--- config.mk ---
export PLATFORM = asap7
export DESIGN_NAME = secuenciador_dispensado
export DESIGN_NICKNAME = d
export VERILOG_FILES = /design/src/rtl/secuenciador_dispensado.sv
export SDC_FILE = /design/constraint.sdc
export NUM_CORES = 1
export LEC_CHECK = 0
export ABC_AREA = 1
export BUFFER_PORTS_ARGS = -buffer_cell BUFx2_ASAP7_75t_R
export CELL_PAD_IN_SITES_DETAIL_PLACEMENT = 0
export CELL_PAD_IN_SITES_GLOBAL_PLACEMENT = 1
export CORE_MARGIN = 1
export CORE_UTILIZATION = 45
export CORNER = TC
export CTS_CLUSTER_SIZE = 12
export DETAILED_ROUTE_END_ITERATION = 12
export PLACE_DENSITY_LB_ADDON = 0.25
export SLEW_MARGIN = 40
export SYNTH_ARGS = -nofsm -noshare
export SYNTH_HDL_FRONTEND = slang
export SYNTH_SLANG_ARGS = --single-unit
--- constraint.sdc ---
# times in ps, capacitances in fF
create_clock -name clk -period 286 [get_ports clk]
set_clock_uncertainty 20 [all_clocks]
set_input_delay 57.2 -clock clk [delete_from_list [all_inputs] [get_ports clk]]
set_output_delay 57.2 -clock clk [all_outputs]
set_load 10 [all_outputs]
--- src/rtl/secuenciador_dispensado.sv ---
// Timed drink dispense sequencer: latches the decoded mode on start and steps
// water -> coffee -> optional milk, reporting busy/done/err to the panel.
module secuenciador_dispensado #(
    parameter int T_AGUA  = 8,
    parameter int T_CAFE  = 4,
    parameter int T_LECHE = 6
) (
    input  logic clk,
    input  logic reset,
    input  logic start,
    input  logic cancel,
    input  logic M1,
    input  logic M0,
    output logic valvula_agua,
    output logic motor_cafe,
    output logic valvula_leche,
    output logic busy,
    output logic done,
    output logic err,
    output logic sin_leche
);

    localparam int T_MAX_AC = (T_AGUA > T_CAFE) ? T_AGUA : T_CAFE;
    localparam int T_MAX    = (T_MAX_AC > T_LECHE) ? T_MAX_AC : T_LECHE;
    localparam int CNT_W    = $clog2(T_MAX + 1);

    localparam logic [CNT_W-1:0] CARGA_AGUA  = CNT_W'(T_AGUA - 1);
    localparam logic [CNT_W-1:0] CARGA_CAFE  = CNT_W'(T_CAFE - 1);
    localparam logic [CNT_W-1:0] CARGA_LECHE = CNT_W'(T_LECHE - 1);

    typedef enum logic [2:0] {
        IDLE,
        AGUA,
        CAFE,
        LECHE,
        FIN,
        ERR
    } state_t;

    typedef enum logic [1:0] {
        MODO_NADA      = 2'b00,
        MODO_SOLO      = 2'b01,
        MODO_SIN_LECHE = 2'b10,
        MODO_CON_LECHE = 2'b11
    } modo_t;

    state_t           state_q, state_d;
    modo_t            modo_q, modo_d;
    logic [CNT_W-1:0] cnt_q, cnt_d;
    logic             cnt_cero;
    logic             busy_d;

    assign cnt_cero = (cnt_q == '0);
    assign busy_d   = (state_d == AGUA) || (state_d == CAFE) || (state_d == LECHE);

    // NOTE: every variable gets a default before the case so no latch is inferred.
    always_comb begin
        state_d = state_q;
        modo_d  = modo_q;
        cnt_d   = cnt_q;
        case (state_q)
            IDLE: begin
                if (start && !cancel) begin
                    if ({M1, M0} != 2'b00) begin
                        modo_d  = modo_t'({M1, M0});
                        cnt_d   = CARGA_AGUA;
                        state_d = AGUA;
                    end else begin
                        state_d = ERR;
                    end
                end
            end
            AGUA: begin
                if (cancel) begin
                    cnt_d   = '0;
                    state_d = IDLE;
                end else if (cnt_cero) begin
                    cnt_d   = CARGA_CAFE;
                    state_d = CAFE;
                end else begin
                    cnt_d = cnt_q - 1'b1;
                end
            end
            CAFE: begin
                if (cancel) begin
                    cnt_d   = '0;
                    state_d = IDLE;
                end else if (cnt_cero) begin
                    if (modo_q == MODO_CON_LECHE) begin
                        cnt_d   = CARGA_LECHE;
                        state_d = LECHE;
                    end else begin
                        state_d = FIN;
                    end
                end else begin
                    cnt_d = cnt_q - 1'b1;
                end
            end
            LECHE: begin
                if (cancel) begin
                    cnt_d   = '0;
                    state_d = IDLE;
                end else if (cnt_cero) begin
                    state_d = FIN;
                end else begin
                    cnt_d = cnt_q - 1'b1;
                end
            end
            // FIN and ERR last one cycle; start is deliberately not looked at here.
            FIN:     state_d = IDLE;
            ERR:     state_d = IDLE;
            default: state_d = IDLE;
        endcase
    end

    // Outputs are registered decodes of the next state, so they line up with
    // state_q and never see an input combinationally.
    // NOTE: sequential state uses non-blocking assignments only.
    always_ff @(posedge clk or posedge reset) begin
        if (reset) begin
            state_q       <= IDLE;
            modo_q        <= MODO_NADA;
            cnt_q         <= '0;
            valvula_agua  <= 1'b0;
            motor_cafe    <= 1'b0;
            valvula_leche <= 1'b0;
            busy          <= 1'b0;
            done          <= 1'b0;
            err           <= 1'b0;
            sin_leche     <= 1'b0;
        end else begin
            state_q       <= state_d;
            modo_q        <= modo_d;
            cnt_q         <= cnt_d;
            valvula_agua  <= (state_d == AGUA);
            motor_cafe    <= (state_d == CAFE);
            valvula_leche <= (state_d == LECHE);
            busy          <= busy_d;
            done          <= (state_d == FIN);
            err           <= (state_d == ERR);
            sin_leche     <= busy_d && (modo_d == MODO_SIN_LECHE);
        end
    end

endmodule

# Word-level counts from Yosys, hierarchy flattened
# Cells that the tools add are included.
# op_classes
addsub	1
n_eq_ne	14
muxes	23
n_reduce_logical	10
# op_table
op	n
2-to-1 mux 4 bit	9
2-to-1 mux 3 bit	9
case mux 4 bit (4 select lines)	1
equality test 3 x 2 -> 1 bit (second input constant)	4
case mux 3 bit (4 select lines)	1
equality test 3 x 1 -> 1 bit (second input constant)	2
equality test 3 bit (second input constant)	2
2-to-1 mux 2 bit	3
AND reduction 5 bit	1
equality test 2 bit (second input constant)	2
logical NOT 4 bit	1
inequality test 2 bit (second input constant)	2
inequality test 4 bit (second input constant)	1
nonzero test 4 bit	1
subtractor 4 x 1 -> 4 bit (second input constant)	1
logical NOT 3 bit	1
inequality test 3 bit (second input constant)	1
logical AND 1 bit	2
logical OR 1 bit	2
nonzero test 2 bit	1
logical NOT 1 bit	1
# totals
register_bits	16
in_bits	6
out_inout_bits	7
wordCells	58

# Depth between registers and ports, before layout
# Gate-level depths: netlist (run 1).
# logic_depth
word_depth	9
depth_mapped	8
mapped_depth_nobuf	8

# Worst setup path after synthesis (run 1)
# Ideal clock, no wire load.
# synth_timing
path_type	flip-flop to flip-flop
startpoint	reg cnt_q[0]
endpoint	reg cnt_q[0]
setup_ps	27.1
arrival_ps	223.3
t_required_ps	238.9
path_slack_ps	15.6
stages_incl_launch_ff	9
n_path_buf	0
period_less_slack_ps	270.4
path_cell_list	DFFASRHQNx1 -> NAND2x2 -> NOR2x2 -> INVx4 -> NOR3x2 -> INVx4 -> AND2x4 -> INVx3 -> AOI21x1
# synth_between
elab_chain_len	4
elab_cells_between_ends	12
cone_classes	add/sub (1); eq/ne (2); mux (7); reduce/logical (2)
# synth_rtl
item	line	text
start: declaration	49	logic [CNT_W-1:0] cnt_q, cnt_d;
start signal: assignment	134	cnt_q <= cnt_d;
subtractor 4 x 1 -> 4 bit / logical NOT 4 bit (equally long branches)	-	
2-to-1 mux 4 bit (on tied branches)	103, 77, 88	
2-to-1 mux 4 bit (on tied branches)	100, 74, 85	
case mux 4 bit (4 select lines)	61	case (state_q)
# Parallel ways exist; a longest one is shown, timed or not. The select of a mux whose other input is x is not followed.
# A chain may end at the register's enable or synchronous reset.

# Final worst setup path (run 1)
# layout_timing
startpoint	reg cnt_q[1]
endpoint	reg cnt_q[0]
# layout_between
elab_chain_len	4
elab_cells_between_ends	9
cone_classes	eq/ne (2); mux (5); reduce/logical (2)
# layout_rtl
item	line	text
logical NOT 4 bit (*)	53	assign cnt_cero = (cnt_q == '0);
2-to-1 mux 4 bit (on tied branches)	88, 77	
2-to-1 mux 4 bit (on tied branches)	85, 74	
case mux 4 bit (4 select lines)	61	
# Every way passes the cells marked *; elsewhere a longest branch is shown, timed or not.

==> results of run 1 <==
-- power by group through the flow --
stage	Clock, mW	Sequential (mW)	Combinational, mW
finish	0.0431	0.0589	0.0490
global route	0.0459	0.0592	0.0514
CTS	0.0438	0.0589	0.0492
detailed placement	0	0.0604	0.0492
global placement	0	0.0602	0.0488
floorplan	0	0.0618	0.0385
-- layout make-up --
type / instances / area (um^2) / area share [%]
inverter: 25 / 1.27 / 7.39
multi-input combinational: 59 / 6.34 / 37.0
sequential: 16 / 6.07 / 35.3
clock buffer: 4 / 0.394 / 2.29
tap: 40 / 1.17 / 6.80
timing repair buffer: 16 / 1.22 / 7.14
tie: 16 / 0.700 / 4.08
-- sequential cells by signal, indices dropped and copies added, names as in the netlist --
register,flops
valvula_leche,1
err,1
modo_q,2
state_q,3
valvula_agua,1
motor_cafe,1
cnt_q,4
done,1
sin_leche,1
busy,1
-- cells in the final DEF, fill, tap and decap left out, types with 2 or more instances in the layout --
| master | instances |
|---|---|
| INVx2 | 4 |
| OAI21x1 | 5 |
| NAND2x2 | 3 |
| INVx1 | 18 |
| DFFASRHQNx1 | 16 |
| NOR2x1 | 10 |
| AND2x2 | 4 |
| AOI21x1 | 11 |
| TIEHIx1 | 16 |
| BUFx2 | 15 |
| AND3x1 | 4 |
| AO21x1 | 4 |
| OA21x2 | 2 |
| INVx4 | 2 |
| NAND2x1 | 8 |
| BUFx3 | 4 |
| OR3x1 | 2 |
| NOR2x2 | 3 |
-- routing by layer --
layer	vias up	global-route usage, %	wire (um)
M1	359	-	-
M6	0	0	0
M7	-	0	0
M3	45	10.0	104
M4	12	1.80	21
M2	486	10.8	80
M5	0	2.72	10
-- kinds of logic (layout without fill, tap and decap cells) --
group                  Yosys count  in the layout
and+or+nand+nor                 37             37
buffers and inverters           26             45
AOI/OAI and AO/OA               22             22
DFF                             16             16
other                            1             16
-- per-stage QoR --
step | hold slack, ps | power [mW]
6_report | 19.7 | 0.151
5_1_grt | 21.3 | 0.157
4_1_cts | 20.5 | 0.152
3_5_place_dp | 41.1 | 0.110
3_3_place_gp | 41.5 | 0.109
2_1_floorplan | 38.7 | 0.100
-- path summary, 6_finish.rpt --
path,from,end,depth (start not counted)
setup / recovery,cnt_q[1],cnt_q[0],8
hold / removal,reset,busy,2
setup reg to reg,cnt_q[1],cnt_q[0],8
hold reg to reg,cnt_q[3],cnt_q[3],1
max in group asynchronous,reset,state_q[2],2
min in group clk,M1,modo_q[1],3
-- worst register-to-register path: cells and delay by family (launching register included) --
kind | cells | stage delay [ps]
AOI/OAI and AO/OA | 1 | 11
buffers and inverters | 3 | 35
DFF | 1 | 82
and+or+nand+nor | 4 | 103
==> results.py, run 1 <==
metrics = {
    "clock_network": {
        "htree_levels": 1,
        "cts_made_buffers": 3,
        "cts_tree": "done",
        "post_cts_resized": 0,
        "clockBufferDepth": 2,
        "clock_sinks": 16,
        "root_buffer": "BUFx2",
        "cts_setup_buffers": 0,
        "clk_pin_slew_ps": 28,
        "clock_latency_ps": 43,
        "hold_buffers": 0,
    },
    "global_routing": {
        "overflow": 0,
        "grt_pass1_vias": 866,
        "grt_pass1_wl_um": 366,
        "grt_max_degree": 17,
        "grt_use_total_pct": 5.15,
    },
    "yosys": {
        "synth_ff_type": "DFFASRHQNx1",
        "avgSynthCellArea_um2": 0.136,
        "synthSimpleGateAreaFrac_pct": 28.3,
        "synth-seq-cells": 16,
        "syn_inst": 102,
        "synth-adder-area-share_pct": 0,
        "synth_compound_area_share_pct": 17.5,
        "synthArstFlopShare_pct": 100,
        "yosysMostFrequentCell": "INVx1",
        "synthTopCellsByCount": "18 x INVx1, 16 x DFFASRHQNx1, 11 x AOI21x1",
        "synth_top_area_share_pct": 43.7,
        "synth_area_um2": 13.9,
        "synth-seq-area-share_pct": 43.7,
        "yosysUniqueCellTypes": 21,
        "synth_comb_area_leader": "simple AND/OR/NAND/NOR gates",
        "synthTopCellsByArea": "DFFASRHQNx1 44%, AOI21x1 9.3%, NOR2x1 6.3%",
        "yosysTopAreaCell": "DFFASRHQNx1",
        "synth-xor-area-share_pct": 0,
        "yosys_warnings": 1,
    },
    "timing": {
        "rsz0062_at_grt": "false",
        "fmax_ghz": 3.77,
        "setup_viol": 0,
        "timing.final.crit_share_pct": 92.8,
        "hold_viol_final": 0,
        "tightest_slew_ps": 134,
        "drv_slew": 0,
        "fin_tns_setup_ps": 0,
        "setup_ws_ps": 20.6,
        "final.min_clock_period_ps": 265,
        "slew_headroom_pct": 58.3,
    },
    "final_layout": {
        "fin_util_pct": 57.7,
        "drive_gt1_share_pct": 30.1,
        "area_growth_pct": 23.8,
        "fillers": 168,
        "finalInstanceArea_um2": 17.2,
        "layout.cells.non_filler": 176,
        "antennaDiodeCount": 0,
        "nNetsFinal": 143,
    },
    "placed_design": {
        "place_area_um2": 16.8,
        "dp_hpwl_um": 191,
        "portBuffers": 12,
        "place_inst": 172,
        "gp_congestion": 0.498,
        "place_ws_ps": 20.5,
    },
    "route": {
        "wirelength_um": 216,
        "drt_iter0_drc": 21,
        "drc": 0,
        "viasPerCell": 5.13,
        "wire_per_inst_um": 1.23,
        "ant_nets": 0,
        "vias": 902,
        "first_pass_iters": 2,
    },
    "setup_path": {
        "r2r_setup_slack_ps": 21,
        "slowest_delay_ps": 82,
        "crit_chain": "NAND2x2 > NOR2x2 > INVx4 > NOR3x2 > INVx4 > AND2x4 > INVx3 > AOI21x1",
        "cpLargestDelayFamily": "simple AND/OR/NAND/NOR gates",
        "cp_slowest_cell": "DFFASRHQNx1",
        "critPathBufInv": 3,
        "crit_top_cell": "INVx4",
        "required_ps": 296,
        "worstPathMaxFanout": 4,
        "critPathCaptureType": "register",
        "critPathLaunchType": "register",
        "worstSetupPathType": "register to register",
        "arrival_ps": 275,
    },
    "power": {
        "netSwitchingFraction_pct": 38.2,
        "clkPwrFrac_pct": 28.6,
        "p_leak_nw": 11.4,
        "p_per_area_mw_per_mm2": 8800,
        "pwr-share-comb_pct": 32.4,
        "p_seq_share_pct": 39.0,
        "vdd_drop_max_uv": 4260,
        "internal_power_mw": 0.0933,
        "p_switching_mw": 0.0577,
    },
    "floorplan": {
        "io_pins": 13,
        "core_area_um2": 29.7,
        "dieWidth_um": 7.55,
        "start_util_pct": 46.6,
        "fp.dieArea_um2": 57.0,
        "fp-row-count": 20,
        "dieHeight_um": 7.55,
    },
    "job": {
        "max_cap_viol_count": 0,
    },
    "outcome": {
        "status": "complete, no violations",
    },
    "min_path": {
        "hold_path.class": "primary input to asynchronous set/reset pin",
    },
}
No activity file was read; power rests on OpenSTA's default activity.
==> inputs of run 2 (changes only) <==
Settings changed: ABC_CLOCK_PERIOD_IN_PS set to 286, CORE_UTILIZATION 45 to 40, PLACE_DENSITY set to 0.81, PLACE_DENSITY_LB_ADDON 0.25 to not set.
==> results.py, run 2 (synthesis results as in run 1) <==
metrics = {
    "outcome": {
        "status": "complete, no violations",
    },
    "min_path": {
        "hold_path.class": "primary input to asynchronous set/reset pin",
    },
    "clock_network": {
        "cts_setup_buffers": 0,
        "cts_tree": "done",
        "post_cts_resized": 0,
        "clk_pin_slew_ps": 29,
        "clock_latency_ps": 44,
        "cts_made_buffers": 3,
        "htree_levels": 1,
        "root_buffer": "BUFx2",
        "clock_sinks": 16,
        "hold_buffers": 0,
        "clockBufferDepth": 2,
    },
    "route": {
        "route.m3.wl_um": 114,
        "wirelength_um": 210,
        "viasPerCell": 5.05,
        "m4_length_um": 12,
        "drt_iter0_drc": 12,
        "top_layer": "M5",
        "vias": 899,
        "first_pass_iters": 2,
        "wire_per_inst_um": 1.18,
        "drc": 0,
        "wl_m2_um": 72,
        "ant_nets": 0,
    },
    "placed_design": {
        "dp_hpwl_um": 183,
        "place_ws_ps": 24.1,
        "portBuffers": 12,
        "gp_congestion": 0.504,
        "place_inst": 174,
    },
    "final_layout": {
        "top_regs": "cnt_q x4, state_q x3, modo_q x2",
        "nNetsFinal": 143,
        "mostFrequentLayoutCell": "INVx1",
        "drive_gt1_share_pct": 30.1,
        "fillers": 166,
        "largest_register_ffs": 4,
        "antennaDiodeCount": 0,
        "layout_common_cells": "18 x INVx1, 16 x DFFASRHQNx1, 16 x TIEHIx1",
        "fin_util_pct": 52.1,
        "layout.cells.non_filler": 178,
        "area_growth_pct": 24.2,
        "top_register": "cnt_q",
    },
    "global_routing": {
        "grt_pass1_wl_um": 359,
        "grt_use_total_pct": 4.74,
        "grt_max_degree": 17,
        "grt_pass1_vias": 926,
        "overflow": 0,
    },
    "floorplan": {
        "start_util_pct": 41.9,
        "io_pins": 13,
        "dieHeight_um": 7.89,
        "core_area_um2": 33.1,
        "dieWidth_um": 7.89,
        "fp.dieArea_um2": 62.2,
        "fp-row-count": 21,
    },
    "timing": {
        "hold_ws_ps": 18.5,
        "tightest_slew_ps": 133,
        "slew_headroom_pct": 58.4,
        "final.min_clock_period_ps": 261,
        "fin_tns_setup_ps": 0,
        "drv_slew": 0,
        "hold_viol_final": 0,
        "setup_viol": 0,
        "setup_ws_ps": 24.7,
        "fmax_ghz": 3.83,
        "timing.final.crit_share_pct": 91.4,
        "rsz0062_at_grt": "false",
    },
    "setup_path": {
        "critPathLaunchType": "register",
        "arrival_ps": 272,
        "worstPathMaxFanout": 5,
        "required_ps": 297,
        "worstSetupPathType": "register to register",
        "critPathCaptureType": "register",
    },
    "job": {
        "max_cap_viol_count": 0,
    },
    "power": {
        "vdd_drop_max_uv": 5480,
        "p_leak_nw": 11.4,
        "p_per_area_mw_per_mm2": 8820,
    },
}
## run 2: cell counts in the layout (fill, tap and decap cells not counted)
Identical to the previous run, type by type.
## run 2: metal layers
metal,up-vias,GRT usage (%)
M1,359,-
M2,490,9.08
M3,37,10.5
M4,13,1.53
M5,0,1.95
M6,0,0
M7,-,0
## run 2: layout make-up
class,instances,area (um^2),share of cell area [%]
Clock buffer,4,0.394,2.29
Inverter,25,1.27,7.37
Multi-Input combinational cell,59,6.34,36.8
Sequential cell,16,6.07,35.2
Tap cell,42,1.22,7.11
Tie cell,16,0.700,4.06
Timing Repair Buffer,16,1.22,7.11
## run 2: worst paths after layout
path / from / end / slack [ps] / cells after the start
max: state_q[0] / cnt_q[0] / 25 / 7
min: reset / cnt_q[3] / 18 / 2
max reg2reg: state_q[0] / cnt_q[0] / 25 / 7
min reg2reg: cnt_q[3] / cnt_q[3] / 40 / 1
max in group asynchronous: reset / modo_q[0] / 199 / 2
min in group clk: M1 / modo_q[1] / 22 / 3
## run 2: metrics by stage
step	area [um^2]	total power, mW
2_1_floorplan	14.5	0.100
3_3_place_gp	16.8	0.110
3_5_place_dp	16.8	0.110
4_1_cts	17.2	0.153
5_1_grt	17.2	0.157
6_report	17.2	0.152
## run 2: worst max-delay path: stages, from the launching register on
cell,delay (ps)
DFFASRHQNx1,79
AND2x2,34
NOR2x1,20
INVx1,22
NAND2x1,26
AND2x4,26
INVx3,8
AOI21x1,12
## run 2: power by group
part | internal [mW] | leakage (nW) | switching [mW]
clock network | 0.0225 | 0.443 | 0.0210
registers | 0.0532 | 2.55 | 0.00515
logic | 0.0180 | 8.45 | 0.0319
==> inputs of run 3 (changes only) <==
--- a/config.mk
+++ b/config.mk
@@ -17,4 +17,5 @@
 export DETAILED_ROUTE_END_ITERATION = 12
 export PLACE_DENSITY = 0.81
+export REMOVE_ABC_BUFFERS = 1
 export SLEW_MARGIN = 40
 export SYNTH_ARGS = -nofsm -noshare
==> constraint.sdc (replaced) <==
# times in ps, capacitances in fF
create_clock -name clk -period 286 [get_ports clk]
set_clock_uncertainty 20 [all_clocks]
set_input_delay 14.3 -clock clk [delete_from_list [all_inputs] [get_ports clk]]
set_output_delay 14.3 -clock clk [all_outputs]
set_load 10 [all_outputs]
==> results.py, run 3 (synthesis results as in run 1) <==
metrics = {
    "power": {
        "p_leak_nw": 12.0,
        "p_switching_mw": 0.0579,
        "pwr-share-comb_pct": 33.6,
        "p_per_area_mw_per_mm2": 8600,
        "netSwitchingFraction_pct": 37.8,
        "internal_power_mw": 0.0952,
        "clkPwrFrac_pct": 28.0,
        "vdd_drop_max_uv": 5190,
        "p_seq_share_pct": 38.5,
    },
    "timing": {
        "rsz0062_at_grt": "false",
        "drv_slew": 0,
        "fmax_ghz": 3.77,
        "slew_headroom_pct": 56.1,
        "hold_viol_final": 0,
        "setup_viol": 0,
        "tightest_slew_ps": 140,
        "final.min_clock_period_ps": 265,
        "timing.final.crit_share_pct": 92.8,
        "fin_tns_setup_ps": 0,
    },
    "global_routing": {
        "grt_pass1_vias": 985,
        "grt_use_total_pct": 5.19,
        "overflow": 0,
        "grt_max_degree": 17,
        "grt_pass1_wl_um": 406,
    },
    "final_layout": {
        "antennaDiodeCount": 0,
        "nNetsFinal": 151,
        "area_growth_pct": 28.4,
        "fin_util_pct": 53.8,
        "mostFrequentLayoutCell": "BUFx2",
        "fillers": 172,
        "drive_gt1_share_pct": 34.0,
        "finalInstanceArea_um2": 17.8,
        "layout_common_cells": "23 x BUFx2, 18 x INVx1, 16 x DFFASRHQNx1, 16 x TIEHIx1, 11 x AOI21x1",
        "top_register": "cnt_q",
        "largest_register_ffs": 4,
        "top_regs": "cnt_q x4, state_q x3, modo_q x2",
    },
    "job": {
        "max_cap_viol_count": 0,
    },
    "route": {
        "drt_iter0_drc": 13,
        "first_pass_iters": 2,
        "vias": 940,
        "wirelength_um": 225,
        "wire_per_inst_um": 1.21,
        "ant_nets": 0,
        "viasPerCell": 5.05,
        "drc": 0,
    },
    "clock_network": {
        "clk_pin_slew_ps": 27,
        "clock_sinks": 16,
        "post_cts_resized": 0,
        "htree_levels": 1,
        "cts_tree": "done",
        "clockBufferDepth": 2,
        "root_buffer": "BUFx2",
        "cts_made_buffers": 3,
        "clock_latency_ps": 44,
    },
    "floorplan": {
        "core_area_um2": 33.1,
        "fp-row-count": 21,
        "dieWidth_um": 7.89,
        "start_util_pct": 41.9,
        "dieHeight_um": 7.89,
        "io_pins": 13,
        "fp.dieArea_um2": 62.2,
    },
    "outcome": {
        "status": "complete, no violations",
    },
    "placed_design": {
        "dp_hpwl_um": 184,
        "place_area_um2": 16.8,
        "portBuffers": 12,
        "gp_congestion": 0.509,
    },
    "setup_path": {
        "r2r_start": "cnt_q[1]",
        "required_ps": 295,
        "critPathCaptureType": "register",
        "worstSetupPathType": "register to register",
        "critPathLaunch": "cnt_q[1]",
        "arrival_ps": 274,
        "worstPathMaxFanout": 4,
        "critPathLaunchType": "register",
    },
    "min_path": {
        "hold_path.class": "primary input to register",
        "hp-start": "cancel",
    },
}
==> run 3: cell count changes in the layout (fill, tap and decap cells not counted) <==
cell | before | now
BUFx2 | 15 | 23
==> run 3: cell type report <==
cell class	instances	area, um^2	area share [%]
clock buffers	4	0.394	2.21
inverters	25	1.27	7.13
multi-input cells	59	6.34	35.6
flip-flops and latches	16	6.07	34.1
well taps	42	1.22	6.88
tie cells	16	0.700	3.93
repair buffers	24	1.81	10.2
==> run 3: worst paths after layout <==
path | cells past startpoint | slack [ps] | end
max | 8 | 21 | cnt_q[0]
min | 4 | 5 | cnt_q[3]
max reg2reg | 8 | 21 | cnt_q[0]
min reg2reg | 1 | 41 | cnt_q[3]
max in group asynchronous | 4 | 203 | cnt_q[3]
min in group asynchronous | 4 | 12 | err
==> run 3: power groups by stage <==
stage	sequential (mW)	clock, mW	combinational (mW)
after floorplan	0.0618	0	0.0376
after global placement	0.0603	0	0.0488
after detailed placement	0.0606	0	0.0489
after CTS	0.0590	0.0437	0.0515
after global routing	0.0594	0.0458	0.0540
final	0.0589	0.0428	0.0514
==> run 3: through the flow <==
step	setup WS, ps	total power [mW]	hold WS (ps)	std cells
floorplan	15.6	0.0994	5.63	116
global placement	24.6	0.109	29.4	174
detailed placement	20.6	0.109	31.0	174
CTS	21.1	0.154	3.24	186
global route	10.8	0.159	3.70	186
finish	20.7	0.153	4.59	186
==> run 3: worst max-delay path, stage by stage, from the launching register on <==
cell and delay (ps):
DFFASRHQNx1 82, NAND2x2 30, NOR2x2 26, INVx4 15, NOR3x2 23, INVx4 12, AND2x4 22, INVx3 8
AOI21x1 11
==> run 3: metal layers <==
metal / up-vias / global-route usage [%] / wire (um)
M1: 375 / - / -
M3: 48 / 11.3 / 123
M7: - / 0 / 0
M2: 508 / 10.4 / 78
M6: 0 / 0 / 0
M5: 0 / 1.87 / 5
M4: 9 / 1.67 / 18
==> run 3: timing repair <==
item                                   4_1_cts  5_1_grt
endpoints found under the hold margin       24        0
setup buffers                                0        0
hold buffers                                 8        0
